<file path="config.mk">
export PLATFORM = asap7
export DESIGN_NAME = data_path_param
export DESIGN_NICKNAME = d
export VERILOG_FILES = /design/src/rtl/data_path_param.sv
export SDC_FILE = /design/constraint.sdc
export NUM_CORES = 1
export LEC_CHECK = 0
export BUFFER_PORTS_ARGS = -buffer_cell BUFx2_ASAP7_75t_R
export CAP_MARGIN = 20
export CORE_AREA = 1 1 16 16.2
export CORNER = BC
export DETAILED_ROUTE_END_ITERATION = 6
export DIE_AREA = 0 0 17 17.2
export PLACE_DENSITY_LB_ADDON = 0.1
export SYNTH_ARGS = -nofsm -noshare
export SYNTH_HDL_FRONTEND = slang
export SYNTH_SLANG_ARGS = --single-unit
</file>
<file path="constraint.sdc">
# times in ps, capacitances in fF
create_clock -name clock -period 550 [get_ports clock]
set_input_delay 55 -clock clock [delete_from_list [all_inputs] [get_ports clock]]
set_output_delay 55 -clock clock [all_outputs]
set_load 5 [all_outputs]
</file>
<file path="src/rtl/data_path_param.sv">
// data_path_param
// Parametrised SMP datapath: DR/TR/AC and the ALU are DW bits wide, AR/PC/IR
// and the internal bus are AW (= 2*DW) bits wide, with NREG general registers.
// A single encoded multiplexer drives the bus. Memory is reached through a
// req/ack port with a timeout.
//
// Ports
//   clock, reset            rising-edge clock, async active-high reset
//   bus_sel                 bus source: 0 zero, 1 MBR, 2 PC, 3 {DR,TR},
//                           4 DR, 5 TR, 6 R[rsel], 7 AC
//   AR/PC/DR/TR/IR/R/AC/F   load and increment strobes from the control unit
//   rsel                    general register index (read and write)
//   alu_op                  0 ADD 1 SUB 2 INC 3 CLR 4 AND 5 OR 6 XOR 7 NOT
//   mem_start, mem_wr       start an access (pulse), direction
//   mem_req/we/addr/wdata   request side of the memory port
//   mem_rdata, mem_ack      response side of the memory port
//   mem_busy, mem_err       access in progress, sticky timeout flag
//   PCout, IRout, ACoutput, Rout, z, n, c   architectural state views
//   dbg_state               memory FSM state (0 IDLE, 1 REQ, 2 DONE)
//
// Memory handshake: mem_req is high only in REQ. The memory answers with a
// single-cycle mem_ack while mem_req is high; mem_rdata is sampled with it.
// mem_addr and mem_we are stable for the whole time mem_req is high.
module data_path_param #(
  parameter int DW   = 8,
  parameter int AW   = 16,
  parameter int NREG = 4,
  parameter int TMO  = 15
) (
  input  logic                      clock,
  input  logic                      reset,
  input  logic [2:0]                bus_sel,
  input  logic                      ARload,
  input  logic                      ARinc,
  input  logic                      PCload,
  input  logic                      PCinc,
  input  logic                      DRload,
  input  logic                      TRload,
  input  logic                      IRload,
  input  logic                      Rload,
  input  logic                      ACload,
  input  logic                      Fload,
  input  logic [$clog2(NREG)-1:0]   rsel,
  input  logic [2:0]                alu_op,
  input  logic                      mem_start,
  input  logic                      mem_wr,
  output logic                      mem_req,
  output logic                      mem_we,
  output logic [AW-1:0]             mem_addr,
  output logic [DW-1:0]             mem_wdata,
  input  logic [DW-1:0]             mem_rdata,
  input  logic                      mem_ack,
  output logic                      mem_busy,
  output logic                      mem_err,
  output logic [AW-1:0]             PCout,
  output logic [AW-1:0]             IRout,
  output logic [DW-1:0]             ACoutput,
  output logic [DW-1:0]             Rout,
  output logic                      z,
  output logic                      n,
  output logic                      c,
  output logic [1:0]                dbg_state
);

  localparam int RSW = $clog2(NREG);
  localparam int CW  = 8;

  if (AW != 2 * DW) begin : g_bad_aw
    $error("data_path_param: AW must equal 2*DW");
  end
  if ((NREG < 2) || ((NREG & (NREG - 1)) != 0)) begin : g_bad_nreg
    $error("data_path_param: NREG must be a power of two >= 2");
  end
  if ((TMO < 1) || (TMO > 255)) begin : g_bad_tmo
    $error("data_path_param: TMO must be in 1..255");
  end

  typedef enum logic [1:0] {S_IDLE = 2'd0, S_REQ = 2'd1, S_DONE = 2'd2} mem_state_t;

  logic [AW-1:0] r_ar, r_pc, r_ir;
  logic [DW-1:0] r_dr, r_tr, r_ac, r_mbr, r_wdata;
  logic [DW-1:0] r_regs [NREG];
  logic          r_z, r_n, r_c, r_err, r_we;
  logic [CW-1:0] r_cnt;
  mem_state_t    r_state;

  logic [AW-1:0] w_bus;
  logic [DW-1:0] w_b, w_alu;
  logic [DW:0]   w_sum;
  logic          w_carry;
  mem_state_t    w_state_nx;
  logic [CW-1:0] w_cnt_nx;
  logic          w_capture, w_mbr_ld, w_err_set, w_busy;

  // Bus multiplexer
  always_comb begin
    w_bus = '0;
    case (bus_sel)
      3'd1:    w_bus = AW'(r_mbr);
      3'd2:    w_bus = r_pc;
      3'd3:    w_bus = {r_dr, r_tr};
      3'd4:    w_bus = AW'(r_dr);
      3'd5:    w_bus = AW'(r_tr);
      3'd6:    w_bus = AW'(r_regs[rsel]);
      3'd7:    w_bus = AW'(r_ac);
      default: w_bus = '0;
    endcase
  end

  assign w_b = w_bus[DW-1:0];

  // ALU: A = AC, B = low half of the bus. For SUB the carry flag is a borrow.
  always_comb begin
    w_alu   = '0;
    w_carry = 1'b0;
    w_sum   = '0;
    case (alu_op)
      3'd0: begin
        w_sum   = {1'b0, r_ac} + {1'b0, w_b};
        w_alu   = w_sum[DW-1:0];
        w_carry = w_sum[DW];
      end
      3'd1: begin
        w_alu   = r_ac - w_b;
        w_carry = (r_ac < w_b);
      end
      3'd2: begin
        w_sum   = {1'b0, r_ac} + (DW+1)'(1);
        w_alu   = w_sum[DW-1:0];
        w_carry = w_sum[DW];
      end
      3'd4:    w_alu = r_ac & w_b;
      3'd5:    w_alu = r_ac | w_b;
      3'd6:    w_alu = r_ac ^ w_b;
      3'd7:    w_alu = ~r_ac;
      default: w_alu = '0;
    endcase
  end

  // Memory FSM next state
  always_comb begin
    w_state_nx = r_state;
    w_cnt_nx   = r_cnt;
    w_capture  = 1'b0;
    w_mbr_ld   = 1'b0;
    w_err_set  = 1'b0;
    case (r_state)
      S_IDLE: begin
        if (mem_start) begin
          w_state_nx = S_REQ;
          w_cnt_nx   = '0;
          w_capture  = 1'b1;
        end
      end
      S_REQ: begin
        if (mem_ack) begin
          w_state_nx = S_DONE;
          w_mbr_ld   = ~r_we;
        end else if (r_cnt == CW'(TMO - 1)) begin
          w_state_nx = S_IDLE;
          w_err_set  = 1'b1;
        end else begin
          w_cnt_nx = r_cnt + CW'(1);
        end
      end
      S_DONE:  w_state_nx = S_IDLE;
      default: w_state_nx = S_IDLE;
    endcase
  end

  assign w_busy = (r_state != S_IDLE);

  always_ff @(posedge clock or posedge reset) begin
    if (reset) begin
      r_state <= S_IDLE;
      r_cnt   <= '0;
      r_ar    <= '0;
      r_pc    <= '0;
      r_ir    <= '0;
      r_dr    <= '0;
      r_tr    <= '0;
      r_ac    <= '0;
      r_mbr   <= '0;
      r_wdata <= '0;
      r_we    <= 1'b0;
      r_err   <= 1'b0;
      r_z     <= 1'b0;
      r_n     <= 1'b0;
      r_c     <= 1'b0;
      for (int i = 0; i < NREG; i++) r_regs[i] <= '0;
    end else begin
      r_state <= w_state_nx;
      r_cnt   <= w_cnt_nx;
      if (w_capture) begin
        r_we    <= mem_wr;
        r_wdata <= w_b;
      end
      if (w_mbr_ld)  r_mbr <= mem_rdata;
      if (w_err_set) r_err <= 1'b1;
      // AR is frozen during an access so the address cannot move under a request
      if (!w_busy) begin
        if (ARload)     r_ar <= w_bus;
        else if (ARinc) r_ar <= r_ar + AW'(1);
      end
      if (PCload)     r_pc <= w_bus;
      else if (PCinc) r_pc <= r_pc + AW'(1);
      if (DRload) r_dr <= w_b;
      if (TRload) r_tr <= r_dr;
      if (IRload) r_ir <= AW'(r_dr);
      if (Rload)  r_regs[rsel] <= w_b;
      if (ACload) r_ac <= w_alu;
      if (Fload) begin
        r_z <= (w_alu == '0);
        r_n <= w_alu[DW-1];
        r_c <= w_carry;
      end
    end
  end

  assign mem_req   = (r_state == S_REQ);
  assign mem_we    = r_we & mem_req;
  assign mem_addr  = r_ar;
  assign mem_wdata = r_wdata;
  assign mem_busy  = w_busy;
  assign mem_err   = r_err;
  assign PCout     = r_pc;
  assign IRout     = r_ir;
  assign ACoutput  = r_ac;
  assign Rout      = r_regs[rsel];
  assign z         = r_z;
  assign n         = r_n;
  assign c         = r_c;
  assign dbg_state = r_state;

  logic [RSW-1:0] w_unused_rsw;
  assign w_unused_rsw = rsel;

endmodule

</file>
==> results.cfg, run 1 <==
[status]
outcome = finished clean

[critical_path]
timing.critical_path.buf_inv = 1
crit_required_ps = 597
critPathKind = flip-flop to flip-flop
critical-path-top-delay-family = compound AO/OA/AOI/OAI gates
slowest_stage = DFFASRHQNx1
rr_worst_depth = 14
crit_path_cell_trace = OA22x2 > OA22x2 > AND3x1 > NOR2x1 > FAx1 > INVx1 > FAx1 > AND4x1 > OA31x2 > XNOR2x2 > AO21x1 > AOI221x1 > AND5x1 > AO32x1
slowest_delay_ps = 65
regToRegSetupSlack_ps = 145
critPathCaptureType = flip-flop
timing.rr.start = ACoutput[0]
crit_path_max_fanout = 9
r2r_end = z
critical_path.startpoint_type = flip-flop
crit_arrival_ps = 451

[sta]
worst_slew_pin_slew_ps = 148.2
fin_setup_tns_ps = 0
final_critical_path_required_period_ps = 404.6
final-setup-viol-count = 0
finClkSkew_ps = 5.074
rsz0062_at_grt = false
worst_slew_margin_rel_pct = 53.69
fmax_ghz = 2.471
finalHoldViolations = 0
timing.final.max_slew_violations = 0
setup_slack_ps = 145.4
final_min_period_over_clock_period_pct = 73.57

[cts]
post_cts_hold_buffer_count = 0
worst_skew_pair.late_latency_ps = 64
level_count_of_the_clock_h_tree = 4
post_cts.repair.setup_buffers = 0
bufs_on_longest_clock_path = 2
cts_resized = 0
cts-root-buf = BUFx4
worst_setup_hold_path_clk_slew_ps = 13
cts_tree = built
numClockSinks = 127
cts-buffers-inserted = 17

[layout]
num_antenna_cells = 0
final_cells = 1280
final_layout_size_suffix_gt1_share_pct = 32.71
post_route_utilization_pct = 65.43
final_area_um2 = 148.0
finish.net_count = 1189
area.growth.synth_to_final_pct = 12.52

[routing]
detailed_route_vias_per_instance = 7.791
dr.pass1.iters = 4
routed-via-count = 9972
routed_wirelength_mm = 3.030
route.detailed.wl_per_inst_um = 2.367
dr.first_iter.drc_count = 305
route.detailed.drc = 0
ant_nets = 0

[synthesis]
synth.yosys.seq_area_share_pct = 36.60
synth_most_common_cell = DFFASRHQNx1
synth.top_cells.by_count = 127 x DFFASRHQNx1, 108 x INVx1, 98 x NAND2x1, 90 x OA21x2, 66 x BUFx2
async_flop_share_pct = 100.0
synth.ff_latch_count = 127
yosysWarningCount = 1
synth.distinct_cells = 53
mappedNetlistArea_um2 = 131.5
post_synth_main_area_contributors = DFFASRHQNx1 37%, OA21x2 7.0%, NAND2x1 6.5%
synth_top_flop_cell = DFFASRHQNx1
yosysTopAreaCellShare_pct = 36.60
post-synth-top-area-cell = DFFASRHQNx1
netlist_instances = 978
syn-mean-instance-area_um2 = 0.1345

[place]
post-place-cells = 1247
placement.setup.worst_slack_ps = 101.9
gp_congestion = 0.6358
port_buffers = 103
place_hpwl_mm = 2.163
detailed_place.area_um2 = 141.7

[global_route]
grt_pass1_vias = 8882
grt_overflow = 0
grt_use_total_pct = 12.55
grt_max_degree = 75
wire_length_of_the_first_global_routing_pass_mm = 4.659

[min_path]
worstHoldPathType = input port to flip-flop
hold_path_depth = 2
min-delay-start = mem_rdata[3]
worstHoldEndpoint = r_mbr[3]

[die]
die_width_um = 17
core_um2 = 226.2
initial_utilization_pct = 58.15
design.die.area_um2 = 292.4
io_pins = 112
fp-row-count = 56
fp.dieH_um = 17.20

[power]
power.leakage_nw = 75.04
power_density_mw_per_mm2 = 12220
irDropWorstVdd_v = 0.003328

[run]
max_cap_violations = 0
-- worst max path at each step --
stage | startpoint | to | slack, ps | cells after the start
2_1_floorplan | bus_sel[0] | z | 150 | 16
3_3_place_gp | rsel[1] | z | 105 | 15
3_5_place_dp | bus_sel[1] | z | 102 | 16
4_1_cts | PCout[1] | z | 150 | 14
5_1_grt | ACoutput[1] | z | 136 | 14
6_report | ACoutput[0] | z | 145 | 14
-- stage by stage --
stage	power (mW)	hold slack [ps]
after detailed placement	1.436	37.30
after CTS	1.807	4.106
final	1.808	4.700
after global placement	1.432	37.76
after floorplan	1.309	35.80
after global routing	1.860	1.727
-- worst register-to-register path: stages, from the launching register on --
cell	delay, ps
DFFASRHQNx1	65
OA22x2	32
OA22x2	21
AND3x1	26
NOR2x1	16
FAx1	27
INVx1	18
FAx1	26
AND4x1	29
OA31x2	21
XNOR2x2	24
AO21x1	15
AOI221x1	16
AND5x1	31
AO32x1	19
-- where the power goes --
group | total, mW | internal [mW] | switching (mW)
registers | 0.586 | 0.458 | 0.128
clock network | 0.372 | 0.194 | 0.178
logic | 0.850 | 0.388 | 0.462
-- metal layers --
layer,routed length (um),global-route usage [%],vias to the layer above
M4,363,3.549,92
M5,76,2.900,0
M1,-,-,3597
M7,0,0,-
M6,0,0,0
M2,1024,28.93,5554
M3,1566,26.06,729
-- cells in the final DEF, fill, tap and decap left out, types with 3 or more instances in the layout --
cell type	synthesis	routed
AND2x2	39	39
AND3x1	31	31
AND4x1	17	17
AND5x1	4	4
AO21x1	64	64
AO221x1	13	13
AO22x1	13	13
AO31x2	4	4
AO32x1	9	9
AOI21x1	28	28
AOI221x1	7	7
AOI22x1	12	12
BUFx10	0	16
BUFx2	66	104
BUFx3	6	3
CKINVDCx5p33	0	3
DFFASRHQNx1	127	127
FAx1	3	3
INVx1	108	107
INVx3	2	4
INVx4	0	3
INVx5	0	5
MAJx2	5	5
NAND2x1	98	98
NOR2x1	21	21
NOR3x1	3	3
OA211x2	23	23
OA21x2	90	90
OA22x2	5	5
OA31x2	13	13
OAI21x1	22	22
OAI22x1	8	8
OR2x2	22	22
OR3x1	44	44
OR4x1	14	14
TIEHIx1	1	127
TIELOx1	1	8
XNOR2x2	18	18
XOR2x2	6	6
-- flip-flops by register name, indices dropped and copies added, names as in the netlist, 2 cells and up --
register and flops:
r_tr 8, PCout 16, r_regs 32, dbg_state 2, ACoutput 8, mem_addr 16
r_dr 8, mem_wdata 8, r_mbr 8, IRout 8, r_cnt 8
-- area by class of cell --
cell class	count	area, um2
Tie cell	135	5.905
Tap cell	112	3.266
Clock inverter	14	2.508
Timing Repair Buffer	107	8.092
Sequential cell	127	48.14
Multi-Input combinational cell	656	71.68
Inverter	111	4.957
Clock buffer	18	3.441
Fill cell	1285	78.18
-- cells by family after synthesis --
| kind of cell | after synthesis | share of synthesized area, % |
|---|---|---|
| compound gates | 321 | 29.30 |
| simple gates | 300 | 20.91 |
| buf+inv | 193 | 8.835 |
| flops | 127 | 36.60 |
| xor+xnor | 27 | 3.326 |
| fa+ha+maj | 8 | 0.9644 |
| other cells | 2 | 0.06651 |
No activity file was read; power rests on OpenSTA's default activity.
==> inputs of run 2 (changes only) <==
--- a/config.mk
+++ b/config.mk
@@ -5,12 +5,13 @@
 export SDC_FILE = /design/constraint.sdc
 export NUM_CORES = 1
 export LEC_CHECK = 0
+export ABC_AREA = 1
 export BUFFER_PORTS_ARGS = -buffer_cell BUFx2_ASAP7_75t_R
 export CAP_MARGIN = 20
-export CORE_AREA = 1 1 16 16.2
+export CORE_AREA = 1 1 16.2 16.4
 export CORNER = BC
 export DETAILED_ROUTE_END_ITERATION = 6
-export DIE_AREA = 0 0 17 17.2
+export DIE_AREA = 0 0 17.2 17.4
 export PLACE_DENSITY_LB_ADDON = 0.1
 export SYNTH_ARGS = -nofsm -noshare
 export SYNTH_HDL_FRONTEND = slang
==> constraint.sdc (replaced) <==
# times in ps, capacitances in fF
create_clock -name clock -period 380 [get_ports clock]
set_input_delay 38 -clock clock [delete_from_list [all_inputs] [get_ports clock]]
set_output_delay 38 -clock clock [all_outputs]
set_load 5 [all_outputs]
==> run 2 against run 1 <==
Register-to-register slack got worse by 110 ps. Global-route usage decreased by 0.39 points. Worst setup slack got worse by 110 ps. Synthesized cell count increased by 8.0%. Largest power group unchanged. Highest routed layer unchanged. Core utilization increased by 3.0 points. Largest cell class unchanged. Combinational power increased by 49%. Critical endpoint unchanged. Via count increased by 0.79%. Sequential power increased by 29%. Synthesized area increased by 2.8%.
==> results.cfg, run 2 <==
[status]
outcome = finished clean

[power]
irDropWorstVdd_v = 0.005145
pwr-share-comb_pct = 49.2
switching_share_pct = 45.27
power_density_mw_per_mm2 = 16440
clkPwrFrac_pct = 21.5
total_power_mw = 2.582
netSwitchingPower_mw = 1.169
cell_internal_pwr_mw = 1.413
power_frac_seq_pct = 29.3
power.leakage_nw = 79.77

[routing]
dr_wl_m3_mm = 1.556
wl_m2_mm = 1.060
dr.pass1.iters = 4
detailed_route_vias_per_instance = 7.009
route.detailed.drc = 0
routed-via-count = 10050
dr_wl_m4_um = 290
dr.first_iter.drc_count = 236
routed_wirelength_mm = 2.984
ant_nets = 0
route.detailed.wl_per_inst_um = 2.081

[die]
fp-row-count = 56
fp.dieH_um = 17.40
design.die.area_um2 = 299.3
initial_utilization_pct = 58.93
io_pins = 112
core_um2 = 229.4
die_width_um = 17.20

[cts]
cts_tree = built
numClockSinks = 127
worst_skew_pair.late_latency_ps = 65
cts-buffers-inserted = 17
cts-root-buf = BUFx4
worst_setup_hold_path_clk_slew_ps = 14
bufs_on_longest_clock_path = 2
level_count_of_the_clock_h_tree = 4

[critical_path]
critPathCaptureType = flip-flop
critical_path.startpoint_type = flip-flop
slowest_delay_ps = 51
critPathKind = flip-flop to flip-flop
critical-path-top-delay-family = simple AND/OR/NAND/NOR gates
crit_required_ps = 436
timing.critical_path.buf_inv = 3
crit_path_cell_trace = INVx1 > NAND3x1 > NAND2x1 > NOR2x1 > NAND2x1 > NOR2x2 > BUFx3 > FAx1 > INVx1 > AND3x1 > AO21x1 > AO221x1 > NOR2x1 > NAND3x1 > NOR2x1 > NAND2x1 > NOR3x1 > NAND2x1 > OAI21x1
crit_arrival_ps = 399
crit_path_max_fanout = 3
regToRegSetupSlack_ps = 37
slowest_stage = FAx1
rr_worst_depth = 19
path_common_cell = NAND2x1
timing.rr.start = PCout[1]
r2r_end = z

[place]
gp_congestion = 0.6235
port_buffers = 103
place_hpwl_mm = 2.257

[sta]
timing.final.max_slew_violations = 0
fmax_ghz = 2.913
holdWs_ps = 3.890
final-setup-viol-count = 0
finClkSkew_ps = 6.979
final_min_period_over_clock_period_pct = 90.34
worst_slew_margin_rel_pct = 34.41
fin_setup_tns_ps = 0
finalHoldViolations = 0
rsz0062_at_grt = false
worst_slew_pin_slew_ps = 209.9
final_critical_path_required_period_ps = 343.3

[synthesis]
yosysTopAreaCellShare_pct = 35.60
synth_fa_ha_area_share_pct = 0.4529
post_synth_main_area_contributors = DFFASRHQNx1 36%, NOR2x1 9.0%, AO21x1 7.4%
yosysWarningCount = 1
synth_most_common_cell = INVx1
combinational_family_with_the_most_area_after_synthesis = simple AND/OR/NAND/NOR gates
synth_compound_gate_area_share_pct = 23.74
syn-mean-instance-area_um2 = 0.1280
synth.yosys.seq_area_share_pct = 35.60
post-synth-top-area-cell = DFFASRHQNx1
async_flop_share_pct = 100.0
synth-simple-area-share_pct = 28.26
mappedNetlistArea_um2 = 135.2
synth.top_cells.by_count = 164 x INVx1, 139 x NOR2x1, 127 x DFFASRHQNx1, 115 x AO21x1, 84 x NAND2x1
synth.distinct_cells = 43
synth.ff_latch_count = 127
netlist_instances = 1056
post_synthesis_share_of_cell_area_spent_on_xor_and_xnor_gates_pct = 2.027
synth_top_flop_cell = DFFASRHQNx1

[run]
max_cap_violations = 0

[layout]
most_frequent_standard_cell_in_the_layout_excluding_fill_and_tap_cells = INVx1
post_route_utilization_pct = 68.44
finish.net_count = 1343
flip_flop_count_of_the_largest_register_after_layout = 32
final_layout_size_suffix_gt1_share_pct = 24.13
area.growth.synth_to_final_pct = 16.12
max_flop_register = r_regs
most-common-layout-cells = 163 x INVx1, 139 x NOR2x1, 131 x BUFx2
num_antenna_cells = 0

[global_route]
m3_track_utilization_from_global_routing_pct = 26.11
grt_pass1_vias = 9041
wire_length_of_the_first_global_routing_pass_mm = 4.660
grt_use_m2_pct = 27.62
busiest_layer = M2
grtUsagem4_pct = 2.740
grt_use_total_pct = 12.16
grt_overflow = 0
grt_max_degree = 62

[min_path]
min-delay-start = PCload
hold_path_depth = 3
worstHoldPathType = input port to flip-flop
worstHoldEndpoint = PCout[15]
-- run 2: worst max-delay path by stage --
stage	from	slack (ps)	depth (start not counted)	endpoint
6_report	PCout[1]	37	19	z
5_1_grt	PCout[1]	27	19	z
4_1_cts	PCout[1]	35	19	z
3_5_place_dp	bus_sel[0]	10	21	z
3_3_place_gp	bus_sel[0]	13	21	z
2_1_floorplan	rsel[1]	17	21	z
-- run 2: cell families (layout without fill, tap and decap cells) --
logic type	count (synthesis)	count (layout)
XOR/XNOR	17	17
adder cells (fa/ha/maj)	3	3
buffers and inverters	238	371
AND/OR/NAND/NOR	373	373
AO/OA/AOI/OAI	296	296
flip-flops	127	127
other	2	135
-- run 2: power by group through the flow --
| stage | combinational, mW | sequential, mW | clock, mW |
|---|---|---|---|
| after detailed placement | 1.26 | 0.763 | 0 |
| after global routing | 1.32 | 0.765 | 0.577 |
| after CTS | 1.27 | 0.756 | 0.560 |
| after floorplan | 1.06 | 0.740 | 0 |
| final | 1.27 | 0.756 | 0.556 |
| after global placement | 1.25 | 0.762 | 0 |
-- run 2: worst min-delay path: cells and delay by family --
kind            cells  cell delay (ps)
compound gates      2               18
buf+inv             1               23
-- run 2: metrics by stage --
stage / worst slack, ps / cells / area (um2)
3_5_place_dp: 9.871 / 1375 / 149.5
4_1_cts: 35.38 / 1431 / 156.8
2_1_floorplan: 16.64 / 1189 / 141.0
5_1_grt: 26.84 / 1434 / 157.0
3_3_place_gp: 13.23 / 1375 / 149.5
6_report: 36.72 / 1434 / 157.0
-- run 2: cell type report --
cell class              instances  area [um2]
clock buffers                  20       3.907
clock inverters                12       1.618
fillers                      1300       72.42
inverters                     178       8.194
multi-input cells             689       73.67
flip-flops and latches        127       48.14
well taps                     112       3.266
tie cells                     135       5.905
repair buffers                161       12.31
-- run 2: per-layer routing --
metal | part of all wire (%) | vias up
M6 | 0 | 0
M1 | - | 3779
M4 | 9.7 | 87
M2 | 36 | 5558
M5 | 2.5 | 0
M3 | 52 | 627
M7 | 0 | -
-- run 2: what timing repair did --
item,in CTS,in global routing
setup buffers,0,0
hold buffers,24,3
resized for setup,0,0
hold endpoints to repair,21,4
